This run uses the ASAP7 PDK with modified .lib files. The gates' delay, capacitance and power values were changed, so the results differ from those of the original ASAP7. The other PDK files (.lef, .gds, wire RC) are unchanged.

[src/rtl/mips_dbg_pkg.sv]
// Shared types for the MIPS5 post-run state dumper: FSM states and output region tags.
package mips_dbg_pkg;

  typedef enum logic [2:0] {IDLE, RUN, DREG, DMEM, CSUM, DONE} state_t;

  localparam logic [1:0] REGION_REG = 2'd0;
  localparam logic [1:0] REGION_MEM = 2'd1;
  localparam logic [1:0] REGION_SUM = 2'd2;

endpackage

[src/rtl/dump_out_reg.sv]
// Valid/ready holding register for dump words: captures a word when the slot is free,
// holds it while the sink stalls, and empties on handshake.
module dump_out_reg #(
  parameter int DATA_W = 32,
  parameter int IDX_W  = 10
) (
  input  logic              clk,
  input  logic              reset,
  input  logic              load,
  input  logic [DATA_W-1:0] load_data,
  input  logic [1:0]        load_region,
  input  logic [IDX_W-1:0]  load_index,
  input  logic              out_ready,
  output logic              slot_free,
  output logic              out_valid,
  output logic [DATA_W-1:0] out_data,
  output logic [1:0]        out_region,
  output logic [IDX_W-1:0]  out_index
);

  logic              valid_reg;
  logic [DATA_W-1:0] data_reg;
  logic [1:0]        region_reg;
  logic [IDX_W-1:0]  index_reg;

  // Free when empty, or when the current word retires on this edge.
  assign slot_free = !valid_reg || out_ready;

  always_ff @(posedge clk) begin
    if (reset) begin
      valid_reg  <= 1'b0;
      data_reg   <= '0;
      region_reg <= '0;
      index_reg  <= '0;
    end else if (load && slot_free) begin
      valid_reg  <= 1'b1;
      data_reg   <= load_data;
      region_reg <= load_region;
      index_reg  <= load_index;
    end else if (valid_reg && out_ready) begin
      valid_reg <= 1'b0;
    end
  end

  assign out_valid  = valid_reg;
  assign out_data   = data_reg;
  assign out_region = region_reg;
  assign out_index  = index_reg;

endmodule

[src/rtl/mips_state_dumper.sv]
// Post-run state dumper: runs the core for RUN_CYCLES, halts it, then streams register and
// memory contents. Define DUMP_CHECKSUM_EN to append a checksum word after the memory region.
module mips_state_dumper
  import mips_dbg_pkg::*;
#(
  parameter int DATA_W     = 32,
  parameter int NUM_REGS   = 12,
  parameter int NUM_MEM    = 12,
  parameter int IDX_W      = 10,
  parameter int RUN_CYCLES = 60,
  parameter int CNT_W      = 16
) (
  input  logic              clk,
  input  logic              reset,
  input  logic              auto_en,
  input  logic              start,
  output logic              halt_core,
  output logic [4:0]        reg_rd_addr,
  input  logic [DATA_W-1:0] reg_rd_data,
  output logic [IDX_W-1:0]  mem_rd_addr,
  input  logic [DATA_W-1:0] mem_rd_data,
  output logic              out_valid,
  input  logic              out_ready,
  output logic [DATA_W-1:0] out_data,
  output logic [1:0]        out_region,
  output logic [IDX_W-1:0]  out_index,
  output logic              busy,
  output logic              done
);

  localparam logic [CNT_W-1:0] CNT_LAST = CNT_W'(RUN_CYCLES - 1);
  localparam logic [IDX_W-1:0] REG_LAST = IDX_W'(NUM_REGS - 1);
  localparam logic [IDX_W-1:0] MEM_LAST = IDX_W'(NUM_MEM - 1);

  state_t            state_reg, state_next;
  logic [CNT_W-1:0]  cnt_reg, cnt_next;
  logic [IDX_W-1:0]  idx_reg, idx_next;
  logic              first_reg;
  logic              slot_free;
  logic              load;
  logic [DATA_W-1:0] load_data;
  logic [1:0]        load_region;
  logic [IDX_W-1:0]  load_index;
`ifdef DUMP_CHECKSUM_EN
  logic [DATA_W-1:0] sum_reg, sum_next;
`endif

  // first_reg marks the single IDLE cycle right after reset in which auto_en is honoured.
  always_ff @(posedge clk) begin
    if (reset) begin
      state_reg <= IDLE;
      cnt_reg   <= '0;
      idx_reg   <= '0;
      first_reg <= 1'b1;
    end else begin
      state_reg <= state_next;
      cnt_reg   <= cnt_next;
      idx_reg   <= idx_next;
      first_reg <= 1'b0;
    end
  end

`ifdef DUMP_CHECKSUM_EN
  always_ff @(posedge clk) begin
    if (reset) begin
      sum_reg <= '0;
    end else begin
      sum_reg <= sum_next;
    end
  end
`endif

  always_comb begin
    state_next  = state_reg;
    cnt_next    = cnt_reg;
    idx_next    = idx_reg;
    load        = 1'b0;
    load_data   = '0;
    load_region = REGION_REG;
    load_index  = idx_reg;
`ifdef DUMP_CHECKSUM_EN
    sum_next    = sum_reg;
`endif
    case (state_reg)
      IDLE: begin
        if (start || (first_reg && auto_en)) begin
          state_next = RUN;
          cnt_next   = '0;
        end
      end
      RUN: begin
        if (cnt_reg == CNT_LAST) begin
          state_next = DREG;
          cnt_next   = '0;
          idx_next   = '0;
`ifdef DUMP_CHECKSUM_EN
          sum_next   = '0;
`endif
        end else begin
          cnt_next = cnt_reg + CNT_W'(1);
        end
      end
      DREG: begin
        if (slot_free) begin
          load        = 1'b1;
          load_data   = reg_rd_data;
          load_region = REGION_REG;
`ifdef DUMP_CHECKSUM_EN
          sum_next    = sum_reg + reg_rd_data;
`endif
          if (idx_reg == REG_LAST) begin
            idx_next   = '0;
            state_next = DMEM;
          end else begin
            idx_next = idx_reg + IDX_W'(1);
          end
        end
      end
      DMEM: begin
        if (slot_free) begin
          load        = 1'b1;
          load_data   = mem_rd_data;
          load_region = REGION_MEM;
`ifdef DUMP_CHECKSUM_EN
          sum_next    = sum_reg + mem_rd_data;
`endif
          if (idx_reg == MEM_LAST) begin
            idx_next = '0;
`ifdef DUMP_CHECKSUM_EN
            state_next = CSUM;
`else
            state_next = DONE;
`endif
          end else begin
            idx_next = idx_reg + IDX_W'(1);
          end
        end
      end
      CSUM: begin
`ifdef DUMP_CHECKSUM_EN
        if (slot_free) begin
          load        = 1'b1;
          load_data   = sum_reg;
          load_region = REGION_SUM;
          load_index  = '0;
          state_next  = DONE;
        end
`else
        state_next = DONE;
`endif
      end
      DONE: begin
        // A restart must wait until the final word has been taken by the sink.
        if (start && !out_valid) begin
          state_next = RUN;
          cnt_next   = '0;
        end
      end
      default: state_next = IDLE;
    endcase
  end

  dump_out_reg #(
    .DATA_W(DATA_W),
    .IDX_W (IDX_W)
  ) u_out (
    .clk        (clk),
    .reset      (reset),
    .load       (load),
    .load_data  (load_data),
    .load_region(load_region),
    .load_index (load_index),
    .out_ready  (out_ready),
    .slot_free  (slot_free),
    .out_valid  (out_valid),
    .out_data   (out_data),
    .out_region (out_region),
    .out_index  (out_index)
  );

  assign halt_core   = (state_reg == DREG) || (state_reg == DMEM) ||
                       (state_reg == CSUM) || (state_reg == DONE);
  assign busy        = (state_reg == RUN) || (state_reg == DREG) ||
                       (state_reg == DMEM) || (state_reg == CSUM);
  assign done        = (state_reg == DONE);
  assign reg_rd_addr = (state_reg == DREG) ? idx_reg[4:0] : 5'd0;
  assign mem_rd_addr = (state_reg == DMEM) ? idx_reg : '0;

endmodule
[config.mk]
export PLATFORM = asap7
export DESIGN_NAME = mips_state_dumper
export DESIGN_NICKNAME = d
export VERILOG_FILES = /design/src/rtl/mips_dbg_pkg.sv /design/src/rtl/dump_out_reg.sv /design/src/rtl/mips_state_dumper.sv
export SDC_FILE = /design/constraint.sdc
export NUM_CORES = 1
export LEC_CHECK = 0
export ABC_CLOCK_PERIOD_IN_PS = 705
export BUFFER_PORTS_ARGS = -buffer_cell BUFx2_ASAP7_75t_R
export CORE_ASPECT_RATIO = 0.5
export CORE_MARGIN = 1.5
export CORE_UTILIZATION = 59
export CORNER = WC
export CTS_CLUSTER_DIAMETER = 50
export DETAILED_ROUTE_END_ITERATION = 7
export PLACE_DENSITY = 0.88
export SLEW_MARGIN = 5
export SYNTH_ARGS = -nofsm -noshare
export SYNTH_HDL_FRONTEND = slang
export SYNTH_SLANG_ARGS = --single-unit
export WC_NLDM_LIB_FILES = /design/modified/asap7sc7p5t_AO_RVT_SS_nldm_211120.lib /design/modified/asap7sc7p5t_INVBUF_RVT_SS_nldm_220122.lib /design/modified/asap7sc7p5t_OA_RVT_SS_nldm_211120.lib /design/modified/asap7sc7p5t_SIMPLE_RVT_SS_nldm_211120.lib /design/modified/asap7sc7p5t_SEQ_RVT_SS_nldm_220123.lib
[constraint.sdc]
# times in ps, capacitances in fF
create_clock -name clk -period 705 [get_ports clk]
set_input_delay 70.5 -clock clk [delete_from_list [all_inputs] [get_ports clk]]
set_output_delay 70.5 -clock clk [all_outputs]
set_load 1 [all_outputs]
[asap7_excerpts/config.mk]
# From asap7/config.mk (excerpt)
# The design's config.mk overrides what is set with ?=.
export DONT_USE_CELLS          = *x1p*_ASAP7* *xp*_ASAP7*
export DONT_USE_CELLS          += SDF* ICG*
export IO_PLACER_H             ?= M4
export IO_PLACER_V             ?= M5
export PLACE_DENSITY ?= 0.60
export MIN_ROUTING_LAYER       ?= M2
export MIN_CLK_ROUTING_LAYER   ?= M4
export MAX_ROUTING_LAYER       ?= M7
[asap7_excerpts/tech.lef]
# From asap7/lef/asap7_tech_1x_201209.lef (excerpt)
LAYER M2
  TYPE ROUTING ;
  DIRECTION HORIZONTAL ;
  WIDTH 0.018 ;
  PITCH 0.045 0.036 ;
END M2
LAYER M3
  TYPE ROUTING ;
  DIRECTION VERTICAL ;
  PITCH 0.036 ;
  WIDTH 0.018 ;
END M3
LAYER M4
  TYPE ROUTING ;
  DIRECTION HORIZONTAL ;
  PITCH 0.048 ;
  WIDTH 0.024 ;
END M4
LAYER M5
  TYPE ROUTING ;
  DIRECTION VERTICAL ;
  PITCH 0.048 ;
  WIDTH 0.024 ;
END M5
LAYER M6
  TYPE ROUTING ;
  DIRECTION HORIZONTAL ;
  PITCH 0.064 ;
  WIDTH 0.032 ;
END M6
LAYER M7
  TYPE ROUTING ;
  DIRECTION VERTICAL ;
  PITCH 0.064 ;
  WIDTH 0.032 ;
  TYPE ROUTING ;
  DIRECTION VERTICAL ;
END M7
# From asap7/lef/asap7sc7p5t_28_R_1x_220121a.lef (excerpt)
SITE asap7sc7p5t
  CLASS CORE ;
  SIZE 0.054 BY 0.270 ;
END asap7sc7p5t
[asap7_excerpts/setRC.tcl]
# From asap7/setRC.tcl (excerpt)
# Resistance in kohm and capacitance in fF, per um of wire. Final timing uses extracted values instead.
set_layer_rc -layer M2 -resistance 4.62311E-02 -capacitance 1.84542E-01
set_layer_rc -layer M3 -resistance 3.63251E-02 -capacitance 1.53955E-01
set_layer_rc -layer M4 -resistance 2.03083E-02 -capacitance 1.89434E-01
set_layer_rc -layer M5 -resistance 1.93005E-02 -capacitance 1.71593E-01
set_layer_rc -layer M6 -resistance 1.18619E-02 -capacitance 1.76146E-01
set_layer_rc -layer M7 -resistance 1.25311E-02 -capacitance 1.47030E-01
set_wire_rc -signal -resistance 3.23151E-02 -capacitance 1.73323E-01
set_wire_rc -clock -resistance 5.13971E-02 -capacitance 1.44549E-01
[asap7_excerpts/modified/cells.lib]
/* modified .lib: these are not the original PDK's values */
/* Excerpt of the modified library that the flow read. It holds, for a selection of cell families,
   the type with the most total area after synthesis of the first run. Some cells of the worst setup
   path after layout of the first run are included. Delay tables are given for some arcs of that
   path, cut to the rows and columns near its slews and loads. The other tables are samples, cut to
   their first index points. All files have the units and conditions of the first. Everything else
   is left out. */
/* /design/modified/asap7sc7p5t_AO_RVT_SS_nldm_211120.lib (modified) */
library (asap7sc7p5t_AO_RVT_SS_nldm_211120) {
  delay_model : table_lookup;
  capacitive_load_unit (1,ff);
  leakage_power_unit : "1pW";
  time_unit : "1ps";
  voltage_unit : "1V";
  nom_voltage : 0.63;
  lu_table_template (delay_template_7x7_x1) {
    variable_1 : input_net_transition;
    variable_2 : total_output_net_capacitance;
  }
  cell (AO21x1_ASAP7_75t_R) {
    area : 0.08748;
    leakage_power () {
      value : 1436.01;
    }
    pin (Y) {
      direction : output;
      function : "(A1 * A2) + (B)";
      max_capacitance : 46.08;
      timing () {
        related_pin : "A1";
        timing_sense : positive_unate;
        timing_type : combinational;
        cell_rise (delay_template_7x7_x1) {
          index_1 ("5, 10");
          index_2 ("0.72, 1.44, 2.88");
          values ( \
            "21.8321, 26.4778, 35.037", \
            "22.9493, 27.5977, 36.1557" \
          );
        }
      }
    }
    pin (A1) {
      direction : input;
      capacitance : 0.349864;
    }
    pin (A2) {
      direction : input;
      capacitance : 0.359211;
    }
    pin (B) {
      direction : input;
      capacitance : 0.359816;
    }
  }
}
/* /design/modified/asap7sc7p5t_INVBUF_RVT_SS_nldm_220122.lib (modified) */
library (asap7sc7p5t_INVBUF_RVT_SS_nldm_211120) {
  lu_table_template (delay_template_7x7_x1) {
    variable_1 : input_net_transition;
    variable_2 : total_output_net_capacitance;
  }
  power_lut_template (power_template_7x7_x1) {
    variable_1 : input_transition_time;
    variable_2 : total_output_net_capacitance;
  }
  cell (BUFx2_ASAP7_75t_R) {
    area : 0.0729;
    leakage_power () {
      value : 1338.99;
    }
    pin (Y) {
      direction : output;
      function : "A";
      max_capacitance : 92.16;
      timing () {
        related_pin : "A";
        timing_sense : positive_unate;
        timing_type : combinational;
        cell_fall (delay_template_7x7_x1) {
          index_1 ("10, 20, 40, 80");
          index_2 ("1.44, 2.88");
          values ( \
            "41.0791, 47.5642", \
            "46.1418, 52.6498", \
            "55.9849, 62.5037", \
            "71.5205, 78.4714" \
          );
        }
      }
      internal_power () {
        related_pin : "A";
        rise_power (power_template_7x7_x1) {
          index_1 ("5, 10, 20");
          index_2 ("1.44, 2.88");
          values ( \
            "0.1876, 0.196144", \
            "0.185006, 0.193265", \
            "0.1793, 0.186298" \
          );
        }
      }
    }
    pin (A) {
      direction : input;
      capacitance : 0.44572;
    }
  }
  cell (INVx1_ASAP7_75t_R) {
    area : 0.04374;
    leakage_power () {
      value : 926.377;
    }
    pin (Y) {
      direction : output;
      function : "!A";
      max_capacitance : 46.08;
    }
    pin (A) {
      direction : input;
      capacitance : 0.387773;
    }
  }
  cell (INVx2_ASAP7_75t_R) {
    area : 0.05832;
    pin (Y) {
      direction : output;
      function : "!A";
      max_capacitance : 92.16;
      timing () {
        related_pin : "A";
        timing_sense : negative_unate;
        timing_type : combinational;
        cell_rise (delay_template_7x7_x1) {
          index_1 ("80, 160, 320");
          index_2 ("1.44, 2.88, 5.76");
          values ( \
            "36.3417, 50.1852, 70.7086", \
            "47.5703, 66.4114, 94.9746", \
            "61.5727, 87.5873, 127.288" \
          );
        }
      }
    }
    pin (A) {
      direction : input;
      capacitance : 0.743271;
    }
  }
}
/* /design/modified/asap7sc7p5t_OA_RVT_SS_nldm_211120.lib (modified) */
library (asap7sc7p5t_OA_RVT_SS_nldm_211120) {
  lu_table_template (delay_template_7x7_x1) {
    variable_1 : input_net_transition;
    variable_2 : total_output_net_capacitance;
  }
  power_lut_template (power_template_7x7_x1) {
    variable_1 : input_transition_time;
    variable_2 : total_output_net_capacitance;
  }
  cell (OA211x2_ASAP7_75t_R) {
    area : 0.11664;
    leakage_power () {
      value : 2805.9;
    }
    pin (Y) {
      direction : output;
      function : "(A1 * B * C) + (A2 * B * C)";
      max_capacitance : 92.16;
      timing () {
        related_pin : "A1";
        timing_sense : positive_unate;
        timing_type : combinational;
        cell_rise (delay_template_7x7_x1) {
          index_1 ("5, 10");
          index_2 ("1.44, 2.88");
          values ( \
            "30.2671, 35.4867", \
            "31.3771, 36.5839" \
          );
        }
      }
      internal_power () {
        related_pin : "C";
        when : "(!A1 * A2 * B)";
        rise_power (power_template_7x7_x1) {
          index_1 ("5, 10, 20");
          index_2 ("1.44, 2.88");
          values ( \
            "0.112479, 0.115427", \
            "0.11195, 0.114906", \
            "0.111019, 0.11421" \
          );
        }
      }
    }
    pin (A1) {
      direction : input;
      capacitance : 0.393691;
    }
    pin (A2) {
      direction : input;
      capacitance : 0.418821;
    }
    pin (B) {
      direction : input;
      capacitance : 0.3175;
    }
    pin (C) {
      direction : input;
      capacitance : 0.326386;
    }
  }
}
/* /design/modified/asap7sc7p5t_SIMPLE_RVT_SS_nldm_211120.lib (modified) */
library (asap7sc7p5t_SIMPLE_RVT_SS_nldm_211120) {
  lu_table_template (delay_template_7x7_x1) {
    variable_1 : input_net_transition;
    variable_2 : total_output_net_capacitance;
  }
  cell (AND2x2_ASAP7_75t_R) {
    area : 0.08748;
    leakage_power () {
      value : 1874.52;
    }
    pin (Y) {
      direction : output;
      function : "(A * B)";
      max_capacitance : 92.16;
      timing () {
        related_pin : "A";
        timing_sense : positive_unate;
        timing_type : combinational;
        cell_rise (delay_template_7x7_x1) {
          index_1 ("5, 10, 20");
          index_2 ("1.44, 2.88, 5.76");
          values ( \
            "35.6978, 42.8556, 55.4627", \
            "37.4967, 44.651, 57.2669", \
            "40.8014, 47.9334, 60.5454" \
          );
        }
      }
    }
    pin (A) {
      direction : input;
      capacitance : 0.326672;
    }
    pin (B) {
      direction : input;
      capacitance : 0.357983;
    }
  }
  cell (NAND2x1_ASAP7_75t_R) {
    area : 0.08748;
    leakage_power () {
      value : 897.512;
    }
    pin (Y) {
      direction : output;
      function : "(!A) + (!B)";
      max_capacitance : 46.08;
      timing () {
        related_pin : "A";
        timing_sense : negative_unate;
        timing_type : combinational;
        cell_rise (delay_template_7x7_x1) {
          index_1 ("5, 10");
          index_2 ("0.72, 1.44, 2.88");
          values ( \
            "13.4356, 17.6959, 26.0369", \
            "14.9114, 19.2082, 27.5839" \
          );
        }
      }
    }
    pin (A) {
      direction : input;
      capacitance : 0.971144;
    }
    pin (B) {
      direction : input;
      capacitance : 0.970666;
    }
  }
  cell (NOR2x1_ASAP7_75t_R) {
    area : 0.08748;
    leakage_power () {
      value : 1136.13;
    }
    pin (Y) {
      direction : output;
      function : "(!A * !B)";
      max_capacitance : 46.08;
      timing () {
        related_pin : "B";
        timing_sense : negative_unate;
        timing_type : combinational;
        cell_fall (delay_template_7x7_x1) {
          index_1 ("80, 160, 320");
          index_2 ("0.72, 1.44");
          values ( \
            "24.5466, 30.9942", \
            "33.8261, 42.6207", \
            "47.296, 59.2285" \
          );
        }
      }
    }
    pin (A) {
      direction : input;
      capacitance : 0.959009;
    }
    pin (B) {
      direction : input;
      capacitance : 0.974767;
    }
  }
  cell (OR3x1_ASAP7_75t_R) {
    area : 0.08748;
    leakage_power () {
      value : 997.444;
    }
    pin (Y) {
      direction : output;
      function : "(A) + (B) + (C)";
      max_capacitance : 46.08;
      timing () {
        related_pin : "A";
        timing_sense : positive_unate;
        timing_type : combinational;
        cell_rise (delay_template_7x7_x1) {
          index_1 ("40, 80, 160, 320");
          index_2 ("5.76, 11.52, 23.04");
          values ( \
            "48.3347, 76.7225, 133.352", \
            "54.0435, 82.4655, 139.102", \
            "61.6678, 90.187, 146.924", \
            "71.4756, 99.9445, 156.744" \
          );
        }
      }
    }
    pin (A) {
      direction : input;
      capacitance : 0.532704;
    }
    pin (B) {
      direction : input;
      capacitance : 0.495576;
    }
    pin (C) {
      direction : input;
      capacitance : 0.496081;
    }
  }
  cell (TIELOx1_ASAP7_75t_R) {
    area : 0.04374;
    leakage_power () {
      value : 2.21659;
    }
    pin (L) {
      direction : output;
      function : "0";
    }
  }
  cell (XNOR2x2_ASAP7_75t_R) {
    area : 0.16038;
    leakage_power () {
      value : 3214.36;
    }
    pin (Y) {
      direction : output;
      function : "(A * B) + (!A * !B)";
      max_capacitance : 92.16;
      timing () {
        related_pin : "A";
        timing_sense : positive_unate;
        timing_type : combinational;
        when : "B";
        cell_rise (delay_template_7x7_x1) {
          index_1 ("5, 10, 20");
          index_2 ("1.44, 2.88");
          values ( \
            "29.0033, 34.3559", \
            "30.207, 35.5614", \
            "32.5793, 37.9239" \
          );
        }
      }
    }
    pin (A) {
      direction : input;
      capacitance : 0.911213;
    }
    pin (B) {
      direction : input;
      capacitance : 0.867379;
    }
  }
}
/* /design/modified/asap7sc7p5t_SEQ_RVT_SS_nldm_220123.lib (modified) */
library (asap7sc7p5t_SEQ_RVT_SS_nldm_220123) {
  lu_table_template (delay_template_7x7) {
    variable_1 : input_net_transition;
    variable_2 : total_output_net_capacitance;
  }
  power_lut_template (passive_power_template_7x1) {
    variable_1 : input_transition_time;
  }
  cell (DFFHQNx1_ASAP7_75t_R) {
    area : 0.2916;
    leakage_power () {
      value : 2203.77;
    }
    pin (QN) {
      direction : output;
      function : "IQN";
      max_capacitance : 46.08;
      timing () {
        related_pin : "CLK";
        timing_sense : non_unate;
        timing_type : rising_edge;
        cell_fall (delay_template_7x7) {
          index_1 ("40, 80, 160");
          index_2 ("5.76, 11.52, 23.04");
          values ( \
            "119.214, 149.785, 205.718", \
            "129.625, 160.206, 216.143", \
            "144.246, 174.862, 230.798" \
          );
        }
      }
    }
    pin (CLK) {
      direction : input;
      capacitance : 0.410907;
      internal_power () {
        when : "(!D * !QN)";
        fall_power (passive_power_template_7x1) {
          index_1 ("5, 10, 20");
          values ( \
            "0.38812, 0.386311, 0.382788" \
          );
        }
      }
    }
    pin (D) {
      direction : input;
      capacitance : 0.482748;
    }
    ff (IQN,IQNN) {
      clocked_on : "CLK";
      next_state : "!D";
    }
  }
}
# results with the modified .lib
# Cells and area after synthesis of the first run, for the excerpt's cell types
# lib_cell count area_um2
set synth_cell_usage {}
lappend synth_cell_usage {DFFHQNx1 74 21.578}
lappend synth_cell_usage {OA211x2 51 5.949}
lappend synth_cell_usage {BUFx2 72 5.249}
lappend synth_cell_usage {NAND2x1 54 4.724}
lappend synth_cell_usage {AO21x1 45 3.937}
lappend synth_cell_usage {AND2x2 39 3.412}
lappend synth_cell_usage {INVx1 61 2.668}
lappend synth_cell_usage {NOR2x1 28 2.449}
lappend synth_cell_usage {OR3x1 20 1.750}
lappend synth_cell_usage {XNOR2x2 2 0.321}
lappend synth_cell_usage {INVx2 1 0.058}
lappend synth_cell_usage {TIELOx1 1 0.044}
lappend synth_cell_usage {{types not in the excerpt (22)} 107 11.897}
lappend synth_cell_usage {{all cells} 555 64.035}

# Cell delays on the worst setup path of the routed design of the first run
# Extracted parasitics: loads include the wires, and delays are computed at the effective capacitance, not at the whole load.
dict set report layout_launch {
  path_kind {reg2out}
  launch_clk_at_ps 131.6
}
# lib_cell arc edges input_wire_delay_ps input_transition_ps output_load_fF arc_delay_ps out_arrival_ps
set layout_arcs {}
lappend layout_arcs {DFFHQNx1 {CLK to QN} {rise to fall} 0.0 50.1 8.68 137.1 268.7}
lappend layout_arcs {INVx2 {A to Y} {fall to rise} 0.8 111.4 4.06 66.1 335.6}
lappend layout_arcs {OR3x1 {A to Y} {rise to rise} 0.1 84.5 12.29 85.6 421.3}
lappend layout_arcs {NOR2x1 {B to Y} {rise to fall} 2.3 145.4 0.65 31.3 455.0}
lappend layout_arcs {BUFx2 {A to Y} {fall to fall} 0.1 34.1 1.25 52.2 507.2}
dict set report layout_capture {
  arrival_time_ps 507.3
  required_time_ps 634.5
  path_slack_ps 127.2
}

# results with the modified .lib
==> impl_metrics.toml, run 1 <==
[final_layout]
final_common_cell = "BUFx2"
fin_nets = 694
drive_gt1_share_pct = 45.3
layout_common_cells = "BUFx2, DFFHQNx1, INVx1, NAND2x1, OA211x2"
n_antenna_cell = 0
final_cells = 681
final_util_pct = 68.7
syn_to_final_growth_pct = 10.7
finish.instance_area_um2 = 70.9
largest_register_ffs = 32

[setup_path]
criticalPathCategory = "reg2out"
end_kind = "output pin"
path_cells = "INVx2, OR3x1, NOR2x1, BUFx2"
ff2ff_path_depth = 5
r2r_start = "state_reg[1]$_SDFFE_PP0P_"
start_kind = "flop"
cp-endpoint = "mem_rd_addr[0]"
crit_buf_inv = 2
rrSetupSlack_ps = 207
cp_max_fo = 13
crit_cells = 4
arrival_ps = 507
path_delay_family = "flip-flops"
r2r-end = "idx_reg[7]$_SDFFE_PP0P_"
max_stage_delay_ps = 137
critPathLaunch = "state_reg[2]$_SDFFE_PP0P_"
required_ps = 635
crit_slowest_cell = "DFFHQNx1"

[timing]
finalHoldViolations = 0
rsz0062_at_grt = "false"
hold_ws_ps = 6.93
min_period_over_period_pct = 82.0
tns_ps = 0
setup_slack_ps = 127
fin_crit_ps = 578
setup_violations = 0
worst_slew_pin_slew_ps = 233
fin_worst_skew_ps = 10.9
slew_headroom_pct = 27.1
fmax_mhz = 1730
maxSlewViolCount = 0

[hold_path]
worstHoldPathType = "in2reg"

[synthesis]
syn-instance-count = 555
syn_area_um2 = 64.0
ys_seq_area_share_pct = 33.7
syn-num-nets = 624
ys_warn_count = 1
synthTopCellsByArea = "DFFHQNx1, OA211x2, BUFx2"
ys_seq_elements = 74
synth.top_cell.area_share_pct = 33.7
synth.largest_area_cell = "DFFHQNx1"
synthDistinctLibCells = 34
syn_area_per_cell_um2 = 0.115

[floorplan]
std_cell_rows = 26
die_y_um = 10.4
die_area_um2 = 184
coreArea_um2 = 103
die_width_um = 17.7
ios = 132
initial_utilization_pct = 62.1

[clocking]
htree_num_levels = 3
cts_tree = "done"
cts_root_buffer = "BUFx4"
cts_buffers = 9
clock_latency_ps = 133
cts_resized = 0
cts_sinks = 74
clockBufferDepth = 2
clkTransAtPathRegs_ps = 50

[drt]
vias_per_cell = 7.04
wl_m4_um = 126
antenna_left = 0
wl_m3_um = 626
drtPass1Iterations = 4
wl_m2_um = 489
num_vias = 4796
drt_iter0_drc = 120
wl_um = 1340
wl_per_cell_um = 1.96
drc_errors = 0

[outcome]
status = "completed"

[placed_design]
dp.cells = 640
pre_cts_slack_ps = 222
gp_congestion = 0.569
port_buffers = 130
dpl-instance-area_um2 = 67.3
dp_hpwl_um = 995

[global_route]
grt_first_pass_wirelength_um = 2070
grt_max_degree = 43
overflow = 0
grt.total_usage_pct = 8.47
grt_pass1_vias = 4318

[pwr]
leakage_nw = 811
power_mw = 0.245
p_per_area_nw_per_um2 = 3450
peakVddDrop_mv = 1.28

[flow_run]
maxCapViolCount = 0
Yosys cell counts:
library cell and instances:
TIELOx1 1, AO221x1 1, INVx1 61, XNOR2x2 2
OA21x2 7, AO21x1 45, BUFx3 23, INVx2 1
XOR2x2 2, AND2x2 39, OR3x1 20, NAND3x1 2
OA211x2 51, DFFHQNx1 74, AOI221x1 1, AOI211x1 4
OA221x2 1, OR4x1 9, AND4x1 6, NAND2x1 54
AO32x1 1, BUFx2 72, OR5x1 1, NOR3x1 3
AOI21x1 8, NOR2x1 28, AND5x1 5, BUFx6f 5
AND3x1 15, OA22x2 1, OR2x2 3, OAI21x1 6
BUFx4f 2, INVx5 1
per-layer routing:
layer	share of wire [%]	track usage (%)
M2	37	18.3
M3	47	16.5
M4	9.4	2.74
M5	6.8	3.71
M6	0	0
M7	0	0
worst min path at each step:
stage                                  start                              end  slack [ps]  depth (start not counted)
global route                 mem_rd_data[31]  u_out.out_data[31]$_SDFFE_PP0P_         0.1                          3
CTS                          mem_rd_data[30]  u_out.out_data[30]$_SDFFE_PP0P_           2                          3
finish                       mem_rd_data[23]  u_out.out_data[23]$_SDFFE_PP0P_           7                          3
global placement    cnt_reg[14]$_SDFFE_PP0P_         cnt_reg[14]$_SDFFE_PP0P_          85                          1
floorplan                              reset                first_reg$_DFF_P_          55                          0
detailed placement   cnt_reg[9]$_SDFFE_PP0P_          cnt_reg[9]$_SDFFE_PP0P_          89                          1
final cells by class:
class	instances	area [um^2]
fillers	563	32.2
multi-input cells	315	31.4
flip-flops and latches	74	21.6
repair buffers	161	11.9
inverters	63	2.86
well taps	52	1.52
clock buffers	9	0.919
clock inverters	6	0.729
tie cells	1	0.0437
worst min-delay path, stage by stage:
cell	delay (ps)
BUFx2	31
AO21x1	27
OA211x2	37
power breakdown:
group          internal [mW]  switching, mW  total [mW]
combinational         0.0472         0.0324      0.0802
sequential            0.0963        0.00691       0.103
clock                 0.0289         0.0322      0.0611
cells by family after synthesis:
group,count (synthesis),synth area share [%]
AOI/OAI and AO/OA,126,21.5
xor gates and xnor gates,4,1.00
buffers and inverters,165,17.3
DFF,74,33.7
other,1,0.0683
and+or+nand+nor,185,26.5
timing repair:
item                      CTS  global route
hold endpoints to repair    3            25
setup buffers               0             0
hold buffers                1            25
(Power assumes the default switching activity.)
==> inputs of run 2 (changes only) <==
Settings changed: ABC_CLOCK_PERIOD_IN_PS 705 to 520, CORE_UTILIZATION 59 to 49, PLACE_DENSITY 0.88 to 0.78.
Clock period 705 ps to 520 ps, I/O delays scaled along.
# results with the modified .lib
==> impl_metrics.toml, run 2 (same netlist as run 1, synthesis figures left out) <==
[outcome]
status = "completed"

[placed_design]
port_buffers = 130
dpl-instance-area_um2 = 67.9
gp_congestion = 0.536
dp_hpwl_um = 1000

[floorplan]
die_y_um = 11.1
die_area_um2 = 212
std_cell_rows = 29
initial_utilization_pct = 50.7
coreArea_um2 = 126
die_width_um = 19.2
ios = 132

[global_route]
grt_pass1_vias = 4523
overflow = 0
grt_first_pass_wirelength_um = 2160
grt_max_degree = 53
grt.total_usage_pct = 7.70

[setup_path]
path_delay_family = "flip-flops"
criticalPathCategory = "reg2out"
max_stage_delay_ps = 106
ff2ff_path_depth = 6
required_ps = 468
path_cells = "BUFx6f, OR3x2, NOR2x1, BUFx2"
end_kind = "output pin"
crit_buf_inv = 2
crit_cells = 4
cp_max_fo = 11
arrival_ps = 431
crit_slowest_cell = "DFFHQNx2"
start_kind = "flop"

[final_layout]
final_common_cell = "BUFx2"
multiInputGateArea_um2 = 31.4
drive_gt1_share_pct = 47.1
n_fill_cell = 644
n_antenna_cell = 0
fin_nets = 711
final-seq-area_um2 = 21.6
finish.instance_area_um2 = 72.7
largest_register_ffs = 32
syn_to_final_growth_pct = 13.6
layout_common_cells = "BUFx2, DFFHQNx1, INVx1, NAND2x1, OA211x2"

[pwr]
p_per_area_nw_per_um2 = 4740
peakVddDrop_mv = 2.21
leakage_nw = 835

[drt]
wl_um = 1350
antenna_left = 0
vias_per_cell = 6.89
wl_m2_um = 500
drtPass1Iterations = 4
wl_m4_um = 118
drt_iter0_drc = 111
wl_per_cell_um = 1.92
num_vias = 4859
wl_m3_um = 658
drc_errors = 0

[clocking]
cts_tree = "done"
htree_num_levels = 3
clockBufferDepth = 2
cts_sinks = 74
cts_buffers = 9
clock_latency_ps = 133
clkTransAtPathRegs_ps = 50
cts_root_buffer = "BUFx4"

[flow_run]
maxCapViolCount = 0

[hold_path]
hold_depth = 4
worstHoldPathType = "in2reg"

[timing]
finalHoldViolations = 0
slew_headroom_pct = 42.2
fin_crit_ps = 483
worst_slew_pin_slew_ps = 185
maxSlewViolCount = 0
rsz0062_at_grt = "false"
tns_ps = 0
setup_violations = 0
min_period_over_period_pct = 92.8
fmax_mhz = 2070
fin_worst_skew_ps = 9.49
-- run 2: cell types whose count changed in the layout (fill, tap and decap cells not counted), sizes merged --
cell,change
BUF,+18
-- run 2: cell type report --
cell class / count / share of cell area (%)
clock buffers: 10 / 1.42
well taps: 58 / 2.33
tie cells: 1 / 0.0601
clock inverters: 6 / 1.14
flip-flops and latches: 74 / 29.7
inverters: 63 / 3.95
repair buffers: 178 / 18.3
multi-input cells: 315 / 43.1
-- run 2: path summary, 6_finish.rpt --
check | start | end | slack (ps)
max reg2reg | state_reg[0]$_SDFFE_PP0P_ | cnt_reg[8]$_SDFFE_PP0P_ | 77
min reg2reg | u_out.out_index[0]$_SDFFE_PP0P_ | u_out.out_index[0]$_SDFFE_PP0P_ | 86
max | state_reg[0]$_SDFFE_PP0P_ | mem_rd_addr[2] | 37
min | start | state_reg[2]$_SDFFE_PP0P_ | 8
-- run 2: where the power goes --
part	switching, mW	internal (mW)	leakage (nW)
logic	0.0454	0.0683	674
registers	0.00853	0.131	135
clock network	0.0467	0.0445	25.9
-- run 2: metal layers --
metal / global-route usage, % / share of wire (%)
M4: 2.22 / 8.7
M5: 2.67 / 5.5
M3: 15.8 / 49
M7: 0 / 0
M6: 0 / 0
M2: 16.6 / 37
-- run 2: metrics by stage --
step           worst slack, ps  hold slack (ps)  total power, mW  util, %  instances
6_report                  37.4             7.52            0.345     57.5        705
3_3_place_gp              87.8             85.8            0.250     53.7        650
5_1_grt                   21.7             4.92            0.358     57.5        705
4_1_cts                   2.49             4.55            0.344     57.1        700
2_1_floorplan             84.6             36.3            0.242        -        555
3_5_place_dp              76.5             86.2            0.251     53.7        650
-- run 2: worst reg2reg max path, delay by kind of cell (launching register included) --
kind | cells | stage delay [ps]
simple gates | 2 | 115
flops | 1 | 106
buf+inv | 2 | 101
compound gates | 2 | 101
-- run 2: what timing repair did --
action                                  4_1_cts  5_1_grt
endpoints found under the setup margin       15        8
resized for setup                             2        1
setup buffers                                 0        5
endpoints found under the hold margin        36        0
hold buffers                                 34        0
==> inputs of run 3 (changes only) <==
Settings changed: ABC_CLOCK_PERIOD_IN_PS 520 to 540, CORE_UTILIZATION 49 to 54, PLACE_DENSITY 0.78 to 0.82.
Clock period 520 ps to 540 ps, I/O delays scaled along.
# results with the modified .lib
==> impl_metrics.toml, run 3 (same netlist as run 1, synthesis figures left out) <==
[final_layout]
layout_common_cells = "BUFx2, DFFHQNx1, INVx1, NAND2x1, OA211x2"
final_common_cell = "BUFx2"
largest_register_ffs = 32
syn_to_final_growth_pct = 12.5
drive_gt1_share_pct = 46.3
n_antenna_cell = 0
fin_nets = 706
finish.instance_area_um2 = 72.0

[clocking]
htree_num_levels = 3
cts_root_buffer = "BUFx4"
cts_buffers = 9
clkTransAtPathRegs_ps = 48
cts_sinks = 74
clockBufferDepth = 2
cts_resized = 0
postCtsSetupBuffers = 0
cts_tree = "done"
clock_latency_ps = 132
cts_hold_buf = 34

[placed_design]
dpl-instance-area_um2 = 67.8
port_buffers = 130
gp_congestion = 0.539
dp_hpwl_um = 987

[floorplan]
ios = 132
coreArea_um2 = 116
die_area_um2 = 197
std_cell_rows = 28
die_y_um = 10.7
initial_utilization_pct = 55.2
die_width_um = 18.4

[drt]
drtPass1Iterations = 4
vias_per_cell = 6.87
antenna_left = 0
drc_errors = 0
wl_per_cell_um = 1.90
wl_um = 1330
drt_iter0_drc = 123
num_vias = 4798

[global_route]
grt.total_usage_pct = 8.14
grt_first_pass_wirelength_um = 2090
overflow = 0
grt_max_degree = 39
grt_pass1_vias = 4350

[setup_path]
start_kind = "flop"
critPathLaunch = "state_reg[0]$_SDFFE_PP0P_"
required_ps = 486
r2r_start = "state_reg[0]$_SDFFE_PP0P_"
path_cells = "INVx2, OR3x1, NOR2x1, BUFx2"
arrival_ps = 459
crit_slowest_cell = "DFFHQNx1"
max_stage_delay_ps = 133
cp_max_fo = 13
criticalPathCategory = "reg2out"
end_kind = "output pin"

[pwr]
p_per_area_nw_per_um2 = 4490
leakage_nw = 823
peakVddDrop_mv = 1.96
power_mw = 0.323

[hold_path]
worstHoldPathType = "in2reg"
min_from = "start"

[timing]
rsz0062_at_grt = "false"
maxSlewViolCount = 0
fmax_mhz = 1950
setup_violations = 0
worst_slew_pin_slew_ps = 155
finalHoldViolations = 0
fin_crit_ps = 513
min_period_over_period_pct = 95.1
slew_headroom_pct = 51.7
tns_ps = 0
fin_worst_skew_ps = 8.89

[flow_run]
maxCapViolCount = 0

[outcome]
status = "completed"
==> run 3: changes by cell type in the layout (fill, tap and decap cells not counted), sizes merged <==
cell	change
BUF	-5
==> run 3: worst paths after layout <==
check,endpoint,slack [ps],cells after the start
max,reg_rd_addr[0],27,4
min,state_reg[2]$_SDFFE_PP0P_,12,4
max reg2reg,idx_reg[7]$_SDFFE_PP0P_,115,5
min reg2reg,u_out.out_index[0]$_SDFFE_PP0P_,84,2
==> run 3: layer usage <==
| layer | part of all wire, % | track usage (%) | wire [um] | vias to the layer above |
|---|---|---|---|---|
| M5 | 6.3 | 3.12 | 84 | 0 |
| M2 | 40 | 18.2 | 531 | 2462 |
| M6 | 0 | 0 | 0 | 0 |
| M3 | 46 | 15.8 | 614 | 298 |
| M7 | 0 | 0 | 0 | - |
| M1 | - | - | - | 1943 |
| M4 | 7.4 | 2.47 | 99 | 95 |
==> run 3: layout make-up <==
class | instances | area, um^2
Fill cell | 603 | 43.9
Multi-Input combinational cell | 315 | 31.4
Sequential cell | 74 | 21.6
Timing Repair Buffer | 173 | 12.8
Inverter | 63 | 2.86
Tap cell | 56 | 1.63
Clock buffer | 10 | 1.04
Clock inverter | 6 | 0.700
Tie cell | 1 | 0.0437
==> run 3: through the flow <==
| stage | hold slack (ps) | utilization [%] | worst slack, ps | std cells |
|---|---|---|---|---|
| final | 11.8 | 62.1 | 26.6 | 698 |
| after global routing | 7.83 | 62.1 | 3.24 | 698 |
| after CTS | 10.3 | 62.1 | 26.9 | 698 |
| after detailed placement | 84.6 | 58.5 | 118 | 648 |
| after global placement | 85.5 | 58.5 | 123 | 648 |
| after floorplan | 38.3 | - | 105 | 555 |
==> run 3: worst max-delay path: cells and delay by family, from the launching register on <==
family,cells,cell delay [ps]
DFF,1,133
buffers and inverters,2,112
and+or+nand+nor,2,82
==> run 3: report_power, final <==
group | switching [mW] | total [mW] | internal (mW)
logic | 0.0424 | 0.106 | 0.0626
registers | 0.00910 | 0.135 | 0.126
clock network | 0.0420 | 0.0828 | 0.0409
total | 0.0935 | 0.323 | 0.229
